## config.mk

```make
export PLATFORM = ihp-sg13g2
export DESIGN_NAME = packet_sink_monitor_64
export DESIGN_NICKNAME = d
export VERILOG_FILES = /design/src/rtl/packet_sink_monitor_64.sv
export SDC_FILE = /design/constraint.sdc
export NUM_CORES = 1
export LEC_CHECK = 0
export BUFFER_PORTS_ARGS = -buffer_cell sg13g2_buf_2
export CAP_MARGIN = 10
export CORE_AREA = 22 22 333 336
export DETAILED_ROUTE_END_ITERATION = 8
export DIE_AREA = 0 0 355 358
export SETUP_SLACK_MARGIN = 0.3
export SYNTH_ARGS = -nofsm -noshare
export SYNTH_HDL_FRONTEND = slang
export SYNTH_SLANG_ARGS = --single-unit
```

## constraint.sdc

```tcl
create_clock -name clk -period 9 [get_ports clk]
set_clock_uncertainty 0.2 [all_clocks]
set_input_delay 1.8 -clock clk [delete_from_list [all_inputs] [get_ports clk]]
set_output_delay 1.8 -clock clk [all_outputs]
set_load 0.05 [all_outputs]
```

## src/rtl/packet_sink_monitor_64.sv

```systemverilog
// Observation end of the NoC packet-injection loop: waits for the first flagged packet after arm
// and latches payload, router index, latency and hit count, with seven-segment readout.
module packet_sink_monitor_64 #(
    parameter int NUM_ROUTERS = 64,
    parameter int PKT_W       = 15,
    parameter int IDX_W       = 6,
    parameter int LAT_W       = 16,
    parameter int TIMEOUT     = 50000
) (
    input  logic                         clk,
    input  logic                         rst_n,
    input  logic [NUM_ROUTERS*PKT_W-1:0] in_packets,
    input  logic                         arm,
    input  logic                         clear,
    output logic                         pkt_valid,
    output logic [PKT_W-2:0]             pkt_data,
    output logic [IDX_W-1:0]             pkt_router,
    output logic [LAT_W-1:0]             pkt_latency,
    output logic [6:0]                   hit_count,
    output logic                         timeout,
    output logic [6:0]                   hex_router_hi,
    output logic [6:0]                   hex_router_lo,
    output logic [6:0]                   hex_data
);

    typedef enum logic [1:0] {S_IDLE, S_ARMED, S_CAPTURED, S_TIMEOUT} state_t;

    localparam logic [6:0] HEX_BLANK = 7'b1111111;
    localparam logic [6:0] HEX_DASH  = 7'b1111110;

    state_t            state, state_next;
    logic              arm_q, arm_rise;
    logic              has_result, has_result_next;
    logic [LAT_W-1:0]  lat_cnt, lat_next, lat_sat;
    logic [31:0]       lat_inc32;
    logic [PKT_W-2:0]  data_next, first_data;
    logic [IDX_W-1:0]  router_next, first_idx;
    logic [LAT_W-1:0]  latency_next;
    logic [6:0]        hits_next, hits;
    logic              any_hit;
    logic [6:0]        hex_hi_next, hex_lo_next, hex_data_next;

    // Active-low segments, a at bit 6 through g at bit 0.
    function automatic logic [6:0] seg_hex(input logic [3:0] v);
        logic [6:0] on;
        case (v)
            4'h0: on = 7'b1111110;  4'h1: on = 7'b0110000;
            4'h2: on = 7'b1101101;  4'h3: on = 7'b1111001;
            4'h4: on = 7'b0110011;  4'h5: on = 7'b1011011;
            4'h6: on = 7'b1011111;  4'h7: on = 7'b1110000;
            4'h8: on = 7'b1111111;  4'h9: on = 7'b1111011;
            4'hA: on = 7'b1110111;  4'hB: on = 7'b0011111;
            4'hC: on = 7'b1001110;  4'hD: on = 7'b0111101;
            4'hE: on = 7'b1001111;  default: on = 7'b1000111;
        endcase
        return ~on;
    endfunction

    assign arm_rise  = arm & ~arm_q;
    assign lat_inc32 = 32'(lat_cnt) + 32'd1;
    assign lat_sat   = (&lat_cnt) ? lat_cnt : lat_cnt + LAT_W'(1);

    // Walk from the top down so the lowest flagged router is the one left standing.
    always_comb begin
        // NOTE: every combinational output gets a default first so no path can infer a latch.
        first_idx  = '0;
        first_data = '0;
        hits       = '0;
        for (int i = NUM_ROUTERS - 1; i >= 0; i--) begin
            if (in_packets[i*PKT_W + PKT_W - 1]) begin
                first_idx  = IDX_W'(i);
                first_data = in_packets[i*PKT_W +: PKT_W-1];
                hits       = hits + 7'd1;
            end
        end
        any_hit = (hits != 7'd0);
    end

    always_comb begin
        state_next      = state;
        lat_next        = lat_cnt;
        data_next       = pkt_data;
        router_next     = pkt_router;
        latency_next    = pkt_latency;
        hits_next       = hit_count;
        has_result_next = has_result;

        if (clear) begin
            state_next      = S_IDLE;
            lat_next        = '0;
            data_next       = '0;
            router_next     = '0;
            latency_next    = '0;
            hits_next       = '0;
            has_result_next = 1'b0;
        end else begin
            case (state)
                S_IDLE: if (arm_rise) begin
                    state_next      = S_ARMED;
                    lat_next        = '0;
                    data_next       = '0;
                    router_next     = '0;
                    latency_next    = '0;
                    hits_next       = '0;
                    has_result_next = 1'b0;
                end
                S_ARMED: begin
                    if (any_hit) begin
                        state_next      = S_CAPTURED;
                        data_next       = first_data;
                        router_next     = first_idx;
                        latency_next    = lat_sat;
                        hits_next       = hits;
                        has_result_next = 1'b1;
                    end else if (lat_inc32 == 32'(TIMEOUT)) begin
                        state_next = S_TIMEOUT;
                    end else begin
                        lat_next = lat_sat;
                    end
                end
                S_CAPTURED: if (!arm) state_next = S_IDLE;
                default:    if (!arm) state_next = S_IDLE;
            endcase
        end

        // Displays are driven from next-state values so they register alongside the fields.
        if (state_next == S_TIMEOUT) begin
            hex_hi_next   = HEX_DASH;
            hex_lo_next   = HEX_DASH;
            hex_data_next = HEX_DASH;
        end else if (has_result_next) begin
            hex_hi_next   = seg_hex({2'b00, router_next[5:4]});
            hex_lo_next   = seg_hex(router_next[3:0]);
            hex_data_next = seg_hex(data_next[3:0]);
        end else begin
            hex_hi_next   = HEX_BLANK;
            hex_lo_next   = HEX_BLANK;
            hex_data_next = HEX_BLANK;
        end
    end

    always_ff @(posedge clk or negedge rst_n) begin
        if (!rst_n) begin
            state         <= S_IDLE;
            arm_q         <= 1'b0;
            has_result    <= 1'b0;
            lat_cnt       <= '0;
            pkt_valid     <= 1'b0;
            pkt_data      <= '0;
            pkt_router    <= '0;
            pkt_latency   <= '0;
            hit_count     <= '0;
            timeout       <= 1'b0;
            hex_router_hi <= HEX_BLANK;
            hex_router_lo <= HEX_BLANK;
            hex_data      <= HEX_BLANK;
        end else begin
            // NOTE: non-blocking assignments so every register samples pre-edge values.
            state         <= state_next;
            arm_q         <= arm;
            has_result    <= has_result_next;
            lat_cnt       <= lat_next;
            pkt_valid     <= (state_next == S_CAPTURED);
            pkt_data      <= data_next;
            pkt_router    <= router_next;
            pkt_latency   <= latency_next;
            hit_count     <= hits_next;
            timeout       <= (state_next == S_TIMEOUT);
            hex_router_hi <= hex_hi_next;
            hex_router_lo <= hex_lo_next;
            hex_data      <= hex_data_next;
        end
    end

endmodule

```

**Word-level counts from Yosys, hierarchy flattened**

Memory sizes are Yosys's and may differ from the RTL's.
Index checks and enable logic that the tools add are counted.

- Flip-flop bits (word level): 86
- Bits in read-only memories: 224
- Input port bits: 964
- Logic and storage cells: 340
- Memories: 2

- Add/subtract/negate cells: 65
- Eq/ne operators: 11
- Multiplexer cells: 236
- Bitwise logic cells: 5
- Reduce and logical (&&, ||, !) cells: 7

Memories:

| name | depth | width | read ports | clocked after memory_dff | write ports | RTL line | RTL |
|---|---|---|---|---|---|---|---|
| (name not given) | 16 | 7 | 1 | 0 | 0 | 46 | `case (v)` |
| (name not given) | 16 | 7 | 1 | 0 | 0 | 46 |  |

Operators by type and width:

| kind | number |
|---|---|
| 14-bit two-way mux | 67 |
| 7-bit two-way mux | 78 |
| 7-bit by 1-bit adder with 7-bit output, second input constant | 63 |
| 6-bit two-way mux | 67 |
| 16-bit two-way mux | 7 |
| 16-bit one-hot mux with 2 select lines | 2 |
| 14-bit one-hot mux with 2 select lines | 1 |
| 7-bit one-hot mux with 4 select lines | 1 |
| 7-bit inverter | 3 |
| 16-bit by 1-bit adder with 17-bit output, second input constant | 1 |
| 17-bit by 16-bit equality test with 1-bit output, second input constant | 1 |
| 16-bit by 1-bit adder with 16-bit output, second input constant | 1 |
| 16-bit AND reduction | 1 |
| 7-bit one-hot mux with 2 select lines | 1 |
| 3-bit inequality test, second input constant | 4 |
| 6-bit one-hot mux with 2 select lines | 1 |
| 2-bit two-way mux | 5 |
| 2-bit equality test, second input constant | 4 |
| 7-bit nonzero test | 1 |
| 2-bit by 1-bit equality test with 1-bit output, second input constant | 2 |
| 2-bit logical NOT | 2 |
| 1-bit two-way mux | 4 |
| 2-bit one-hot mux with 2 select lines | 1 |
| 4-bit AND reduction | 1 |
| 5 further kinds | 5 |

**Logic depth before layout (Yosys ltp)**

Gate-level depths: netlist (run 1).

- Word-level depth: 138
- Gate-level depth with buffers: 51
- Gate-level depth less buffers: 34

**Worst setup path after synthesis (run 1)**

OpenSTA, ideal clock, no wires.

- Kind: input to register
- Start point: in in_packets[929]
- End point: reg hex_router_lo[6]
- Setup time: 0.138 ns
- Arrival time: 7.090 ns
- Setup slack: 1.572 ns
- Stages: 46
- Cells stage by stage: buf_8 -> xor2_1 -> xor2_1 -> buf_8 -> xnor2_1 -> buf_8 -> xnor2_1 -> buf_8 -> xnor2_1 -> o21ai_1 -> buf_4 -> and3_2 -> buf_8 -> o21ai_1 -> a21oi_2 -> nor4_2 -> buf_8 -> o21ai_1 -> (+10 left out) -> buf_4 -> or3_1 -> a21o_1 -> and3_2 -> or2_1 -> buf_8 -> mux2_1 -> nor3_2 -> nor4_2 -> o21ai_1 -> a21oi_2 -> buf_8 -> a22oi_1 -> buf_8 -> inv_8 -> buf_16 -> mux2_1 -> a221oi_1

- Longest elaborated chain between the ends: 133

Ends and longest elaborated chain:

| item | RTL line | RTL |
|---|---|---|
| start, declared | 12 | `input logic [NUM_ROUTERS*PKT_W-1:0] in_packets,` |
| 7-bit two-way mux | 70 | `if (in_packets[i*PKT_W + PKT_W - 1]) begin` |
| 7-bit by 1-bit adder with 7-bit output | 73 | `hits = hits + 7'd1;` |
| 7-bit two-way mux | 70 |  |
| 7-bit by 1-bit adder with 7-bit output | 73 |  |
| 7-bit two-way mux | 70 |  |
| 7-bit by 1-bit adder with 7-bit output | 73 |  |
| 7-bit two-way mux | 70 |  |
| 7-bit by 1-bit adder with 7-bit output | 73 |  |
| (+118 left out) | - |  |
| 6-bit two-way mux * | 88 | `if (clear) begin` |
| named net router_next[0] | 37 | `logic [IDX_W-1:0] router_next, first_idx;` |
| memory read 16 x 7 bit * | - |  |
| 7-bit two-way mux * | 131 | `end else if (has_result_next) begin` |
| 7-bit two-way mux * | 127 | `if (state_next == S_TIMEOUT) begin` |
| 7-bit inverter * | 56 | `return ~on;` |
| 7-bit two-way mux * | 131 |  |
| 7-bit two-way mux * | 127 |  |
| end signal, assigned | 170 | `hex_router_lo <= hex_lo_next;` |
| end, declared | 22 | `output logic [6:0] hex_router_lo,` |

Mark *: on every way through the listed nets, which the timed path passes. The rest lies on a longest branch. The select of a mux whose other input is x is not followed.
A chain may end at the register's enable or synchronous reset.

**Final worst setup path (run 1)**

- Start point: in in_packets[944]
- End point: reg hex_data[1]

- Longest elaborated chain between the ends: 135

Ends and longest elaborated chain:

| item | RTL line | RTL |
|---|---|---|
| 7-bit two-way mux | 70 |  |
| 7-bit by 1-bit adder with 7-bit output | 73 |  |
| 7-bit two-way mux | 70 |  |
| 7-bit by 1-bit adder with 7-bit output | 73 |  |
| 7-bit two-way mux | 70 |  |
| 7-bit by 1-bit adder with 7-bit output | 73 |  |
| 7-bit two-way mux | 70 |  |
| 7-bit by 1-bit adder with 7-bit output | 73 |  |
| (+119 left out) | - |  |
| 14-bit one-hot mux with 2 select lines | 97 | `case (state)` |
| 14-bit two-way mux | 88 |  |
| memory read 16 x 7 bit | - |  |
| 7-bit two-way mux | 131 |  |
| 7-bit two-way mux | 127 |  |
| 7-bit inverter | 56 |  |
| 7-bit two-way mux | 131 |  |
| 7-bit two-way mux * | 127 |  |
| end signal, assigned | 171 | `hex_data <= hex_data_next;` |
| end, declared | 23 | `output logic [6:0] hex_data` |

Mark *: on every way between the ends. The rest lies on a longest branch, timed or not. The select of a mux whose other input is x is not followed.

==> results.txt, run 1 <==
----------------------------------------------------
[CTS]
  Largest buffer count on any clock path ... 2
  Clock network latency to the later pin of the worst-skew pair ... between 0.2 and 0.25 ns
  Clock tree from TritonCTS ... built
  Number of hold buffers added after CTS ... 0
  CTS clk-pin slew, worst paths ... 0.02 ns
  Total clock sinks ... 85
  Cell at the root of the clock tree ... sg13g2_buf_16
  Number of H-tree levels ... 4
  Number of clock buffers inserted by TritonCTS ... 17

[GRT]
  Global-route wire length before repair ... 211 mm
  Via count of the first global-routing pass ... approximately 26k
  Pin count of the biggest net entering global routing ... 17
  Sum of overflow across all layers after global routing ... 0
  GRT Total Usage ... 0.150
  Initial antenna violation count ... 1

[Critical path]
  Number of cells on the critical path ... 40
  Most numerous cell on the critical path ... sg13g2_buf_1
  Endpoint kind of the worst setup timing path ... flip-flop
  Critical Path End ... hex_data[1]$_DFF_PN1_
  Data required time of the worst path ... between 8 and 9 ns
  Worst setup path category ... input port to flip-flop
  CP peak stage delay ... approximately 0.38 ns
  Worst flop-to-flop path startpoint ... lat_cnt[1]$_DFFE_PN0P_
  Cell type group with the largest total delay on the critical path ... simple AND/OR/NAND/NOR gates
  Data arrival, critical path ... between 7 and 8 ns
  Total buffers and inverters traversed by the critical path ... 9
  CP startpoint kind ... input port
  Path depth of the worst reg2reg path ... 16
  Critical Path Slowest Stage Cell ... sg13g2_a21oi_1
  Worst-path fanout max ... 8
  Origin of the worst setup path ... in_packets[944]
  Reg-to-Reg End ... lat_cnt[2]$_DFFE_PN0P_
  Slack of the worst reg-to-reg path ... 5.34 ns

[Die]
  Die Footprint ... between 100,000 and 150,000 um^2
  Number of core rows ... between 80 and 90
  Floorplan die height ... ~360 um
  Horizontal extent of the die ... approximately 360 um
  Io pins ... between 1k and 1.5k
  Placeable core region ... between 90,000 and 100,000 um^2
  Number of well taps ... 0
  Effective utilization at floorplan ... 0.353

[Timing]
  Max Transition Viols Final ... 0
  Final-report setup violation count ... 0
  Measured slew at the worst slew-check pin ... approximately 0.58 ns
  Period minus WS final ... just over 8 ns
  Achievable frequency ... about 0.12 GHz
  Setup Total Neg Slack ... 0 ns
  Post-route clock period utilization ... 0.897
  Number of max-fanout violations in the final report ... 1
  Unrepaired setup endpoints after global routing ... false
  Worst slew slack as a fraction of its limit ... 0.769
  Final Hold Viols ... 0

[Placement]
  Number of I/O port buffers ... 1,029
  HPWL reported at the end of detailed placement ... 138 mm
  Global placement routability congestion ... roughly 0.77

[Cells and area]
  Top library cells by usage in the layout, fill and taps aside ... sg13g2_buf_2, sg13g2_o21ai_1, sg13g2_buf_1, sg13g2_a21oi_1, sg13g2_inv_1
  Area Growth Syn to Fin ... 27.3%
  Final nets ... 5,119
  Count of inserted antenna diode cells ... 0
  Fraction of final layout cells sized beyond drive strength 1 ... 0.263
  Most frequent standard cell in the layout excluding fill and tap cells ... sg13g2_buf_2

[Drt]
  Metal4 WL post-DR ... around 12 mm
  Total Metal3 wirelength after detailed routing ... around 76 mm
  Per-cell routed wire length ... roughly 37 um
  Residual antenna-violating net count after detailed routing ... 0
  Detailed-route DRC error count ... 0
  Iter 0 DRT Violations ... between 2k and 2.5k
  Metal2 WL ... ~66 mm
  Routed wire length ... between 150 and 200 mm
  Overall via count from detail_route ... between 20k and 30k
  Pre-antenna DRT Iters ... 5
  Detail-routed via count per cell ... between 6 and 7

[Logic synthesis]
  Leading register cell type out of synthesis ... sg13g2_dfrbpq_1
  Library cells used by synthesis ... 38
  Average instance area after synthesis ... 10.7 um^2
  Syn Nets ... about 4.1k
  Netlist area before placement ... 34,000 um^2
  YS warnings ... 1
  Register bit total from synthesis ... 85
  Cells after Synth ... around 3.2k
  Sequential element share of the synthesized area ... 0.123

[Run status]
  Result of the run ... finished, violations left
  Failing checks ... fanout limit

[Min path]
  Class of the tightest hold or removal check ... flip-flop to flip-flop

[Job]
  Max-Cap Viols ... 0

----------------------------------------------------
[registers in the layout (all words and copies together) (netlist names)]
register / cells
pkt_data: 14
has_result: 1
arm_q: 1
timeout: 1
hex_router_lo: 7
pkt_router: 6
state: 2
pkt_valid: 1
pkt_latency: 16
lat_cnt: 16
hex_data: 7
hex_router_hi: 6
hit_count: 7
[Yosys cell counts, types with 12 or more instances]
master,count,share of area
sg13g2_o21ai_1,416,0.11
sg13g2_buf_1,303,0.065
sg13g2_a21oi_1,300,0.080
sg13g2_inv_1,253,0.041
sg13g2_nand2_1,225,0.048
sg13g2_nor2_1,207,0.044
sg13g2_a221oi_1,183,0.078
sg13g2_xnor2_1,139,0.059
sg13g2_nand2b_1,137,0.037
sg13g2_a22oi_1,116,0.037
sg13g2_nand3_1,105,0.028
sg13g2_dfrbpq_1,85,0.12
sg13g2_mux2_1,75,0.040
sg13g2_nand4_1,75,0.024
sg13g2_nor3_1,71,0.019
sg13g2_a21o_1,68,0.025
sg13g2_or2_1,67,0.018
sg13g2_and2_1,63,0.017
sg13g2_nor4_1,43,0.014
sg13g2_xor2_1,43,0.018
sg13g2_nor2b_1,41,0.011
sg13g2_buf_2,39,0.010
sg13g2_buf_4,19,0.0081
sg13g2_buf_8,17,0.012
sg13g2_and3_1,12,0.0045
[worst register-to-register path, stage delays in order, from the launching register on]
cell	delay (ns)
sg13g2_dfrbpq_1	0.25
sg13g2_nand4_1	0.22
sg13g2_nor2_1	0.19
sg13g2_nand3_1	0.22
sg13g2_nor2_1	0.23
sg13g2_nand3_1	0.18
sg13g2_nor2_1	0.17
sg13g2_nand2_1	0.18
sg13g2_nor3_1	0.34
sg13g2_a21oi_1	0.11
sg13g2_nor4_1	0.21
sg13g2_nand2b_1	0.13
sg13g2_o21ai_1	0.06
sg13g2_and2_1	0.15
sg13g2_nor2_1	0.28
sg13g2_buf_1	0.23
sg13g2_mux2_1	0.20
[kinds of logic after synthesis]
| logic type | count (synthesis) | synth area share |
|---|---|---|
| simple gates | 1100 | 0.286 |
| flops | 85 | 0.123 |
| buf+inv | 636 | 0.140 |
| mux | 75 | 0.0401 |
| xor+xnor | 182 | 0.0778 |
| compound gates | 1089 | 0.334 |
[through the flow]
| step | cell area, um^2 | setup WS, ns | hold WS [ns] | utilization | std cells |
|---|---|---|---|---|---|
| 3_3_place_gp | 42000 | 0.286 | 0.0744 | 0.436 | 4093 |
| 5_1_grt | 43200 | 0.318 | 0.106 | 0.449 | 4164 |
| 4_1_cts | 42900 | 0.314 | 0.0856 | 0.445 | 4123 |
| 6_report | 43200 | 0.926 | 0.0841 | 0.449 | 4164 |
| 2_1_floorplan | 34000 | 1.57 | 0.0892 | - | 3167 |
| 3_5_place_dp | 42000 | 0.0708 | 0.0779 | 0.436 | 4093 |
[area by class of cell]
class | count | area, um^2
flip-flops and latches | 85 | 4160
repair buffers | 1349 | 11700
clock inverters | 11 | 59.9
clock buffers | 17 | 771
multi-input cells | 2446 | 25100
fillers | 6375 | 53000
inverters | 256 | 1420
[metal layers]
metal | global-route usage | up-vias | part of all wire
Metal4 | 0.0140 | 83 | 0.075
Metal3 | 0.264 | 1343 | 0.49
Metal1 | - | 13100 | -
Metal2 | 0.325 | 12900 | 0.42
Metal5 | 0.00341 | - | 0.010
[timing repair]
action,4_1_cts,5_1_grt
setup endpoints to repair,1,69
setup buffers,2,41
gates cloned,0,0
pin swaps,1,19
gates resized for setup,0,7
[worst min path at each step]
stage	from	end	slack [ns]	depth (start not counted)
after floorplan	lat_cnt[14]$_DFFE_PN0P_	lat_cnt[14]$_DFFE_PN0P_	0.09	2
after global placement	hit_count[1]$_DFFE_PN0P_	hit_count[1]$_DFFE_PN0P_	0.07	2
after detailed placement	hit_count[1]$_DFFE_PN0P_	hit_count[1]$_DFFE_PN0P_	0.08	2
after CTS	hit_count[1]$_DFFE_PN0P_	hit_count[1]$_DFFE_PN0P_	0.09	2
after global routing	hit_count[1]$_DFFE_PN0P_	hit_count[1]$_DFFE_PN0P_	0.11	2
final	hit_count[1]$_DFFE_PN0P_	hit_count[1]$_DFFE_PN0P_	0.08	2
Power of run 1 is not shown: default switching activity piles up to over one toggle a cycle in this logic, so the estimate is an artifact.
==> run 2: changes to the inputs <==
--- a/config.mk
+++ b/config.mk
@@ -7,9 +7,12 @@
 export LEC_CHECK = 0
 export BUFFER_PORTS_ARGS = -buffer_cell sg13g2_buf_2
 export CAP_MARGIN = 10
-export CORE_AREA = 22 22 333 336
+export CORE_ASPECT_RATIO = 1.4
+export CORE_MARGIN = 35
+export CORE_UTILIZATION = 45
 export DETAILED_ROUTE_END_ITERATION = 8
-export DIE_AREA = 0 0 355 358
+export GPL_ROUTABILITY_DRIVEN = 0
+export PLACE_DENSITY = 0.75
 export SETUP_SLACK_MARGIN = 0.3
 export SYNTH_ARGS = -nofsm -noshare
 export SYNTH_HDL_FRONTEND = slang
==> run 2 against run 1 <==
  * The flow still finishes with violations (fanout limit)
  * Sequential share of layout area barely moved
  * Fmax decreased by 1.7%
  * Wire length grew 9.0%
  * Final cell count about the same
  * Utilization grew 13 points
  * Non-clock buffer count shrank 2
  * Worst setup slack got worse by 0.14 ns
  * Critical path depth increased by 2
==> results.txt, run 2 (synthesized netlist as in run 1, its figures left out) <==
----------------------------------------------------
[GRT]
  GR Metal3 Demand/Resource ... 0.288 (+0.0243)
  GR Layer Usage Metal4 ... 0.0297 (+0.0157)
  Most Used Layer, Global Route ... Metal2
  Via count of the first global-routing pass ... 25.3k (-3.4%)
  Initial antenna violation count ... 1 (unchanged)
  Metal2 usage in global routing ... 0.385 (+0.0596)
  Pin count of the biggest net entering global routing ... 17 (unchanged)
  GRT Total Usage ... 0.174 (+0.0240)
  Global-route wire length before repair ... 222 mm (+5.2%)
  Sum of overflow across all layers after global routing ... 0 (unchanged)

[Timing]
  Worst hold slack after final layout ... 0.107 ns (+0.0227 ns)
  Final Hold Viols ... 0 (unchanged)
  Final setup slack of the worst path ... 0.784 ns (-0.142 ns)
  Unrepaired setup endpoints after global routing ... true
  Final-report setup violation count ... 0 (unchanged)
  Worst slew slack as a fraction of its limit ... 0.730 (-0.0383)
  Achievable frequency ... 0.122 GHz (-1.7%)
  Setup Total Neg Slack ... 0 ns (unchanged)
  Max Transition Viols Final ... 0 (unchanged)
  Number of max-fanout violations in the final report ... 1 (unchanged)
  Period minus WS final ... 8.22 ns (+0.142 ns)
  Post-route clock period utilization ... 0.913 (+0.0158)
  Measured slew at the worst slew-check pin ... 0.676 ns (+0.0960 ns)

[Drt]
  Overall via count from detail_route ... 28.3k (+3.3%)
  Per-cell routed wire length ... 40.5 um (+9.0%)
  Detail-routed via count per cell ... 6.81 (+3.4%)
  Detailed-route DRC error count ... 0 (unchanged)
  Residual antenna-violating net count after detailed routing ... 0 (unchanged)
  Iter 0 DRT Violations ... 3,277 (+40%)
  Routed wire length ... 169 mm (+9.0%)
  Pre-antenna DRT Iters ... 5 (unchanged)

[Cells and area]
  Top library cells by usage in the layout, fill and taps aside ... sg13g2_buf_2, sg13g2_o21ai_1, sg13g2_buf_1, sg13g2_a21oi_1, sg13g2_inv_1
  Fraction of final layout cells sized beyond drive strength 1 ... 0.261 (-0.00156)
  Area Growth Syn to Fin ... 27.2% (about the same)
  Final nets ... 5,117 (-0.039%)
  Leading registers by flop count ... lat_cnt x16, pkt_latency x16, pkt_data x14
  Most frequent standard cell in the layout excluding fill and tap cells ... sg13g2_buf_2
  FF/Latch Area ... 4160 um^2 (unchanged)
  Count of fill cells added during filler insertion ... 4,586 (-28%)
  Combined area of the multi-input logic cells ... 25,100 um^2 (about the same)
  Finished layout cell area ... 43,200 um^2 (about the same)

[CTS]
  Total clock sinks ... 85 (unchanged)
  Cell at the root of the clock tree ... sg13g2_buf_16
  Number of clock buffers inserted by TritonCTS ... 17 (unchanged)
  Number of H-tree levels ... 4 (unchanged)
  Number of hold buffers added after CTS ... 0 (unchanged)
  CTS clk-pin slew, worst paths ... 0.02 ns (about the same)
  Clock network latency to the later pin of the worst-skew pair ... 0.21 ns (about the same)
  Clock tree from TritonCTS ... built
  Largest buffer count on any clock path ... 2 (unchanged)

[Job]
  Max-Cap Viols ... 0 (unchanged)

[Run status]
  Result of the run ... finished, violations left
  Failing checks ... fanout limit

[Die]
  Placeable core region ... 74,500 um^2 (-23%)
  Die Footprint ... 119,000 um^2 (-6.0%)
  Io pins ... 1,030 (unchanged)
  Effective utilization at floorplan ... 0.456 (+0.103)
  Horizontal extent of the die ... 302 um (-15%)
  Number of core rows ... 85 (+3.7%)
  Number of well taps ... 0 (unchanged)
  Floorplan die height ... 395 um (+10%)

[Min path]
  Class of the tightest hold or removal check ... flip-flop to flip-flop

[Placement]
  Standard cell area after detailed placement ... 42,000 um^2 (about the same)
  Worst slack at placement ... 0.0787 ns (+0.00799 ns)
  HPWL reported at the end of detailed placement ... 151 mm (+9.8%)
  Number of I/O port buffers ... 1,029 (unchanged)

[Critical path]
  Data required time of the worst path ... 8.87 ns (about the same)
  Most numerous cell on the critical path ... sg13g2_xnor2_1
  Endpoint kind of the worst setup timing path ... flip-flop
  Slack of the worst reg-to-reg path ... 5.10 ns (-0.24 ns)
  Worst-path fanout max ... 8 (unchanged)
  Critical Path Slowest Stage Cell ... sg13g2_nor4_2
  CP startpoint kind ... input port
  Worst setup path category ... input port to flip-flop
  CP peak stage delay ... 0.26 ns (-0.12 ns)
  Data arrival, critical path ... 8.08 ns (+0.14 ns)

----------------------------------------------------
## run 2: cell count changes in the layout (fill, tap and decap cells not counted)
cell / change
sg13g2_nor2_2: -2
sg13g2_buf_8: +1
sg13g2_antennanp: +1
sg13g2_buf_1: +3
sg13g2_buf_2: -5
sg13g2_buf_4: -1
sg13g2_nor2_1: +2
## run 2: cell type report
class	count	area share
multi-input combinational	2446	0.580
sequential	85	0.0963
clock buffer	17	0.0178
timing repair buffer	1347	0.271
clock inverter	11	0.00139
inverter	256	0.0329
antenna	1	0.000126
## run 2: path summary, 6_finish.rpt
path                                                   end  depth (start not counted)                       start
worst min register to register  pkt_latency[0]$_DFFE_PN0P_                          2  pkt_latency[0]$_DFFE_PN0P_
min in group asynchronous             has_result$_DFF_PN0_                          2                       rst_n
worst min-delay path            pkt_latency[0]$_DFFE_PN0P_                          2  pkt_latency[0]$_DFFE_PN0P_
worst max register to register      lat_cnt[4]$_DFFE_PN0P_                         17      lat_cnt[1]$_DFFE_PN0P_
max in group asynchronous          pkt_router[4]$_DFF_PN0_                          5                       rst_n
worst max-delay path                 hex_data[3]$_DFF_PN1_                         42             in_packets[929]
## run 2: per-layer routing
metal / share of wire / routed length [um]
Metal4: 0.11 / 19200
Metal2: 0.40 / 68300
Metal5: 0.0084 / 1420
Metal3: 0.47 / 79900
## run 2: metrics by stage
stage / std cells / util
after global routing: 4163 / 0.580
after global placement: 4089 / 0.563
after floorplan: 3167 / -
after detailed placement: 4089 / 0.563
after CTS: 4117 / 0.575
final: 4163 / 0.580
## run 2: repair_timing
action                     in CTS  in global routing
gates resized for setup         0                  2
pin swaps                       1                 20
hold endpoints to repair        0                  0
setup buffers                   0                 45
setup endpoints to repair       1                 72
## run 2: critical path, delay by kind of cell
kind,cells,cell delay (ns)
muxes,5,0.70
and+or+nand+nor,9,1.16
buffers and inverters,9,1.36
AOI/OAI and AO/OA,8,1.19
xor gates and xnor gates,11,1.86
Power of run 2 is left out for the same reason.
==> run 3: changes to the inputs <==
--- a/config.mk
+++ b/config.mk
@@ -9,10 +9,9 @@
 export CAP_MARGIN = 10
 export CORE_ASPECT_RATIO = 1.4
 export CORE_MARGIN = 35
-export CORE_UTILIZATION = 45
+export CORE_UTILIZATION = 30
 export DETAILED_ROUTE_END_ITERATION = 8
 export GPL_ROUTABILITY_DRIVEN = 0
-export PLACE_DENSITY = 0.75
 export SETUP_SLACK_MARGIN = 0.3
 export SYNTH_ARGS = -nofsm -noshare
 export SYNTH_HDL_FRONTEND = slang
==> run 3 against run 2 <==
  * The run still ends with fanout limit unresolved
  * Count of clock-buffer cells in the layout is the same
  * Wire length grew 11%
  * Flip-flop and latch count is the same
  * Sequential share of layout area is essentially flat
  * Hold slack lost 0.016 ns
  * Fmax grew 0.77%
  * Global-route usage shrank 3.6 points
  * Critical path depth shrank 4
  * Critical endpoint is now hex_router_lo[3]$_DFF_PN1_
==> results.txt, run 3 (synthesized netlist as in run 1, its figures left out) <==
----------------------------------------------------
[Run status]
  Result of the run ... finished, violations left
  Failing checks ... fanout limit

[Job]
  Max-Cap Viols ... 0 (unchanged)

[CTS]
  Number of clock buffers inserted by TritonCTS ... 17 (unchanged)
  CTS clk-pin slew, worst paths ... 0.02 ns (about the same)
  Clock tree from TritonCTS ... built
  Total clock sinks ... 85 (unchanged)
  Clock network latency to the later pin of the worst-skew pair ... 0.22 ns (about the same)
  Cell at the root of the clock tree ... sg13g2_buf_16
  Number of hold buffers added after CTS ... 0 (unchanged)
  Largest buffer count on any clock path ... 2 (unchanged)
  Number of H-tree levels ... 4 (unchanged)

[Critical path]
  CP peak stage delay ... 0.31 ns (+0.05 ns)
  CP startpoint kind ... input port
  Worst-path fanout max ... 8 (unchanged)
  Data arrival, critical path ... 8.04 ns (-0.04 ns)
  Most numerous cell on the critical path ... sg13g2_xnor2_1
  Worst setup path category ... input port to flip-flop
  Data required time of the worst path ... 8.88 ns (about the same)
  Origin of the worst setup path ... in_packets[929]
  Critical Path Slowest Stage Cell ... sg13g2_a22oi_1
  Worst flop-to-flop path startpoint ... lat_cnt[1]$_DFFE_PN0P_
  Endpoint kind of the worst setup timing path ... flip-flop

[Cells and area]
  Fraction of final layout cells sized beyond drive strength 1 ... 0.261 (about the same)
  Area Growth Syn to Fin ... 26.7%
  Final nets ... 5,100 (-0.33%)
  Leading registers by flop count ... lat_cnt x16, pkt_latency x16, pkt_data x14
  Most frequent standard cell in the layout excluding fill and tap cells ... sg13g2_buf_2
  Top library cells by usage in the layout, fill and taps aside ... sg13g2_buf_2, sg13g2_o21ai_1, sg13g2_a21oi_1, sg13g2_buf_1, sg13g2_inv_1
  Finished layout cell area ... 43,100 um^2 (-0.39%)

[Timing]
  Worst slew slack as a fraction of its limit ... 0.716 (-0.0142)
  Final Hold Viols ... 0 (unchanged)
  Unrepaired setup endpoints after global routing ... false
  Period minus WS final ... 8.15 ns (-0.0626 ns)
  Final-report setup violation count ... 0 (unchanged)
  Number of max-fanout violations in the final report ... 1 (unchanged)
  Achievable frequency ... 0.123 GHz (+0.77%)
  Max Transition Viols Final ... 0 (unchanged)
  Measured slew at the worst slew-check pin ... 0.712 ns (+0.0357 ns)
  Post-route clock period utilization ... 0.906 (-0.00695)
  Setup Total Neg Slack ... 0 ns (unchanged)

[Die]
  Number of core rows ... 104 (+22%)
  Number of well taps ... 0 (unchanged)
  Horizontal extent of the die ... 354 um (+17%)
  Io pins ... 1,030 (unchanged)
  Placeable core region ... 112,000 um^2 (+50%)
  Effective utilization at floorplan ... 0.304 (-0.152)
  Die Footprint ... 166,000 um^2 (+39%)
  Floorplan die height ... 468 um (+18%)

[Drt]
  Metal4 WL post-DR ... 23.7 mm (+24%)
  Routed wire length ... 187 mm (+11%)
  Total Metal3 wirelength after detailed routing ... 87.1 mm (+9.0%)
  Residual antenna-violating net count after detailed routing ... 0 (unchanged)
  Metal2 WL ... 75.4 mm (+10%)
  Pre-antenna DRT Iters ... 5 (unchanged)
  Iter 0 DRT Violations ... 3,359 (+2.5%)
  Per-cell routed wire length ... 45.2 um (+12%)
  Overall via count from detail_route ... 28.9k (+2.1%)
  Detail-routed via count per cell ... 6.98 (+2.5%)
  Detailed-route DRC error count ... 0 (unchanged)

[Placement]
  HPWL reported at the end of detailed placement ... 170 mm (+12%)
  Number of I/O port buffers ... 1,029 (unchanged)
  Standard cell area after detailed placement ... 42,000 um^2 (+0.16%)

[Min path]
  Class of the tightest hold or removal check ... flip-flop to flip-flop
  Worst min-delay path startpoint ... hit_count[1]$_DFFE_PN0P_

[GRT]
  Sum of overflow across all layers after global routing ... 0 (unchanged)
  Via count of the first global-routing pass ... 26.1k (+3.1%)
  GRT Total Usage ... 0.138 (-0.0357)
  Initial antenna violation count ... 1 (unchanged)
  Pin count of the biggest net entering global routing ... 17 (unchanged)
  Global-route wire length before repair ... 245 mm (+10%)

----------------------------------------------------
[run 3: changes by cell type in the layout (fill, tap and decap cells not counted), sizes merged]
cell,previous run,this run
buf,1364,1347
[run 3: path summary, 6_finish.rpt]
| path | endpoint | slack [ns] | cells past startpoint |
|---|---|---|---|
| setup / recovery | hex_router_lo[3]$_DFF_PN1_ | 0.85 | 38 |
| hold / removal | hit_count[1]$_DFFE_PN0P_ | 0.09 | 2 |
| setup reg to reg | lat_cnt[3]$_DFFE_PN0P_ | 5.42 | 16 |
| hold reg to reg | hit_count[1]$_DFFE_PN0P_ | 0.09 | 2 |
| max in group asynchronous | pkt_latency[1]$_DFFE_PN0P_ | 6.20 | 4 |
| min in group asynchronous | pkt_latency[6]$_DFFE_PN0P_ | 1.61 | 1 |
[run 3: timing repair]
| item | in CTS | in global routing |
|---|---|---|
| cloned | 0 | 0 |
| setup buffers | 1 | 18 |
| endpoints found under the setup margin | 5 | 65 |
| pin swaps | 1 | 10 |
| resized for setup | 0 | 2 |
[run 3: layout make-up]
class                   count  area, um^2
clock buffers              17         771
fillers                  7602       68700
inverters                 256        1420
multi-input cells        2446       25100
flip-flops and latches     85        4160
repair buffers           1330       11600
clock inverters            11        59.9
diodes                      1        5.44
[run 3: routing by layer]
layer,vias up,GRT usage,part of all wire
Metal1,13100,-,-
Metal2,13600,0.305,0.40
Metal3,2102,0.231,0.46
Metal4,118,0.0259,0.13
Metal5,-,0.000654,0.0068
[run 3: metrics by stage]
step	setup WS, ns	utilization	instances	hold slack, ns
2_1_floorplan	1.57	-	3167	0.0892
3_3_place_gp	0.341	0.376	4098	0.0741
3_5_place_dp	0.0358	0.376	4098	0.0793
4_1_cts	0.428	0.384	4127	0.0869
5_1_grt	0.304	0.385	4146	0.0987
6_report	0.846	0.385	4146	0.0912
[run 3: worst max-delay path, delay by kind of cell]
| kind | cells | cell delay, ns |
|---|---|---|
| multiplexers | 2 | 0.37 |
| XOR/XNOR | 11 | 1.95 |
| AND/OR/NAND/NOR | 9 | 1.42 |
| AO/OA/AOI/OAI | 10 | 1.41 |
| buffers and inverters | 6 | 1.10 |
Power of run 3 is left out for the same reason.
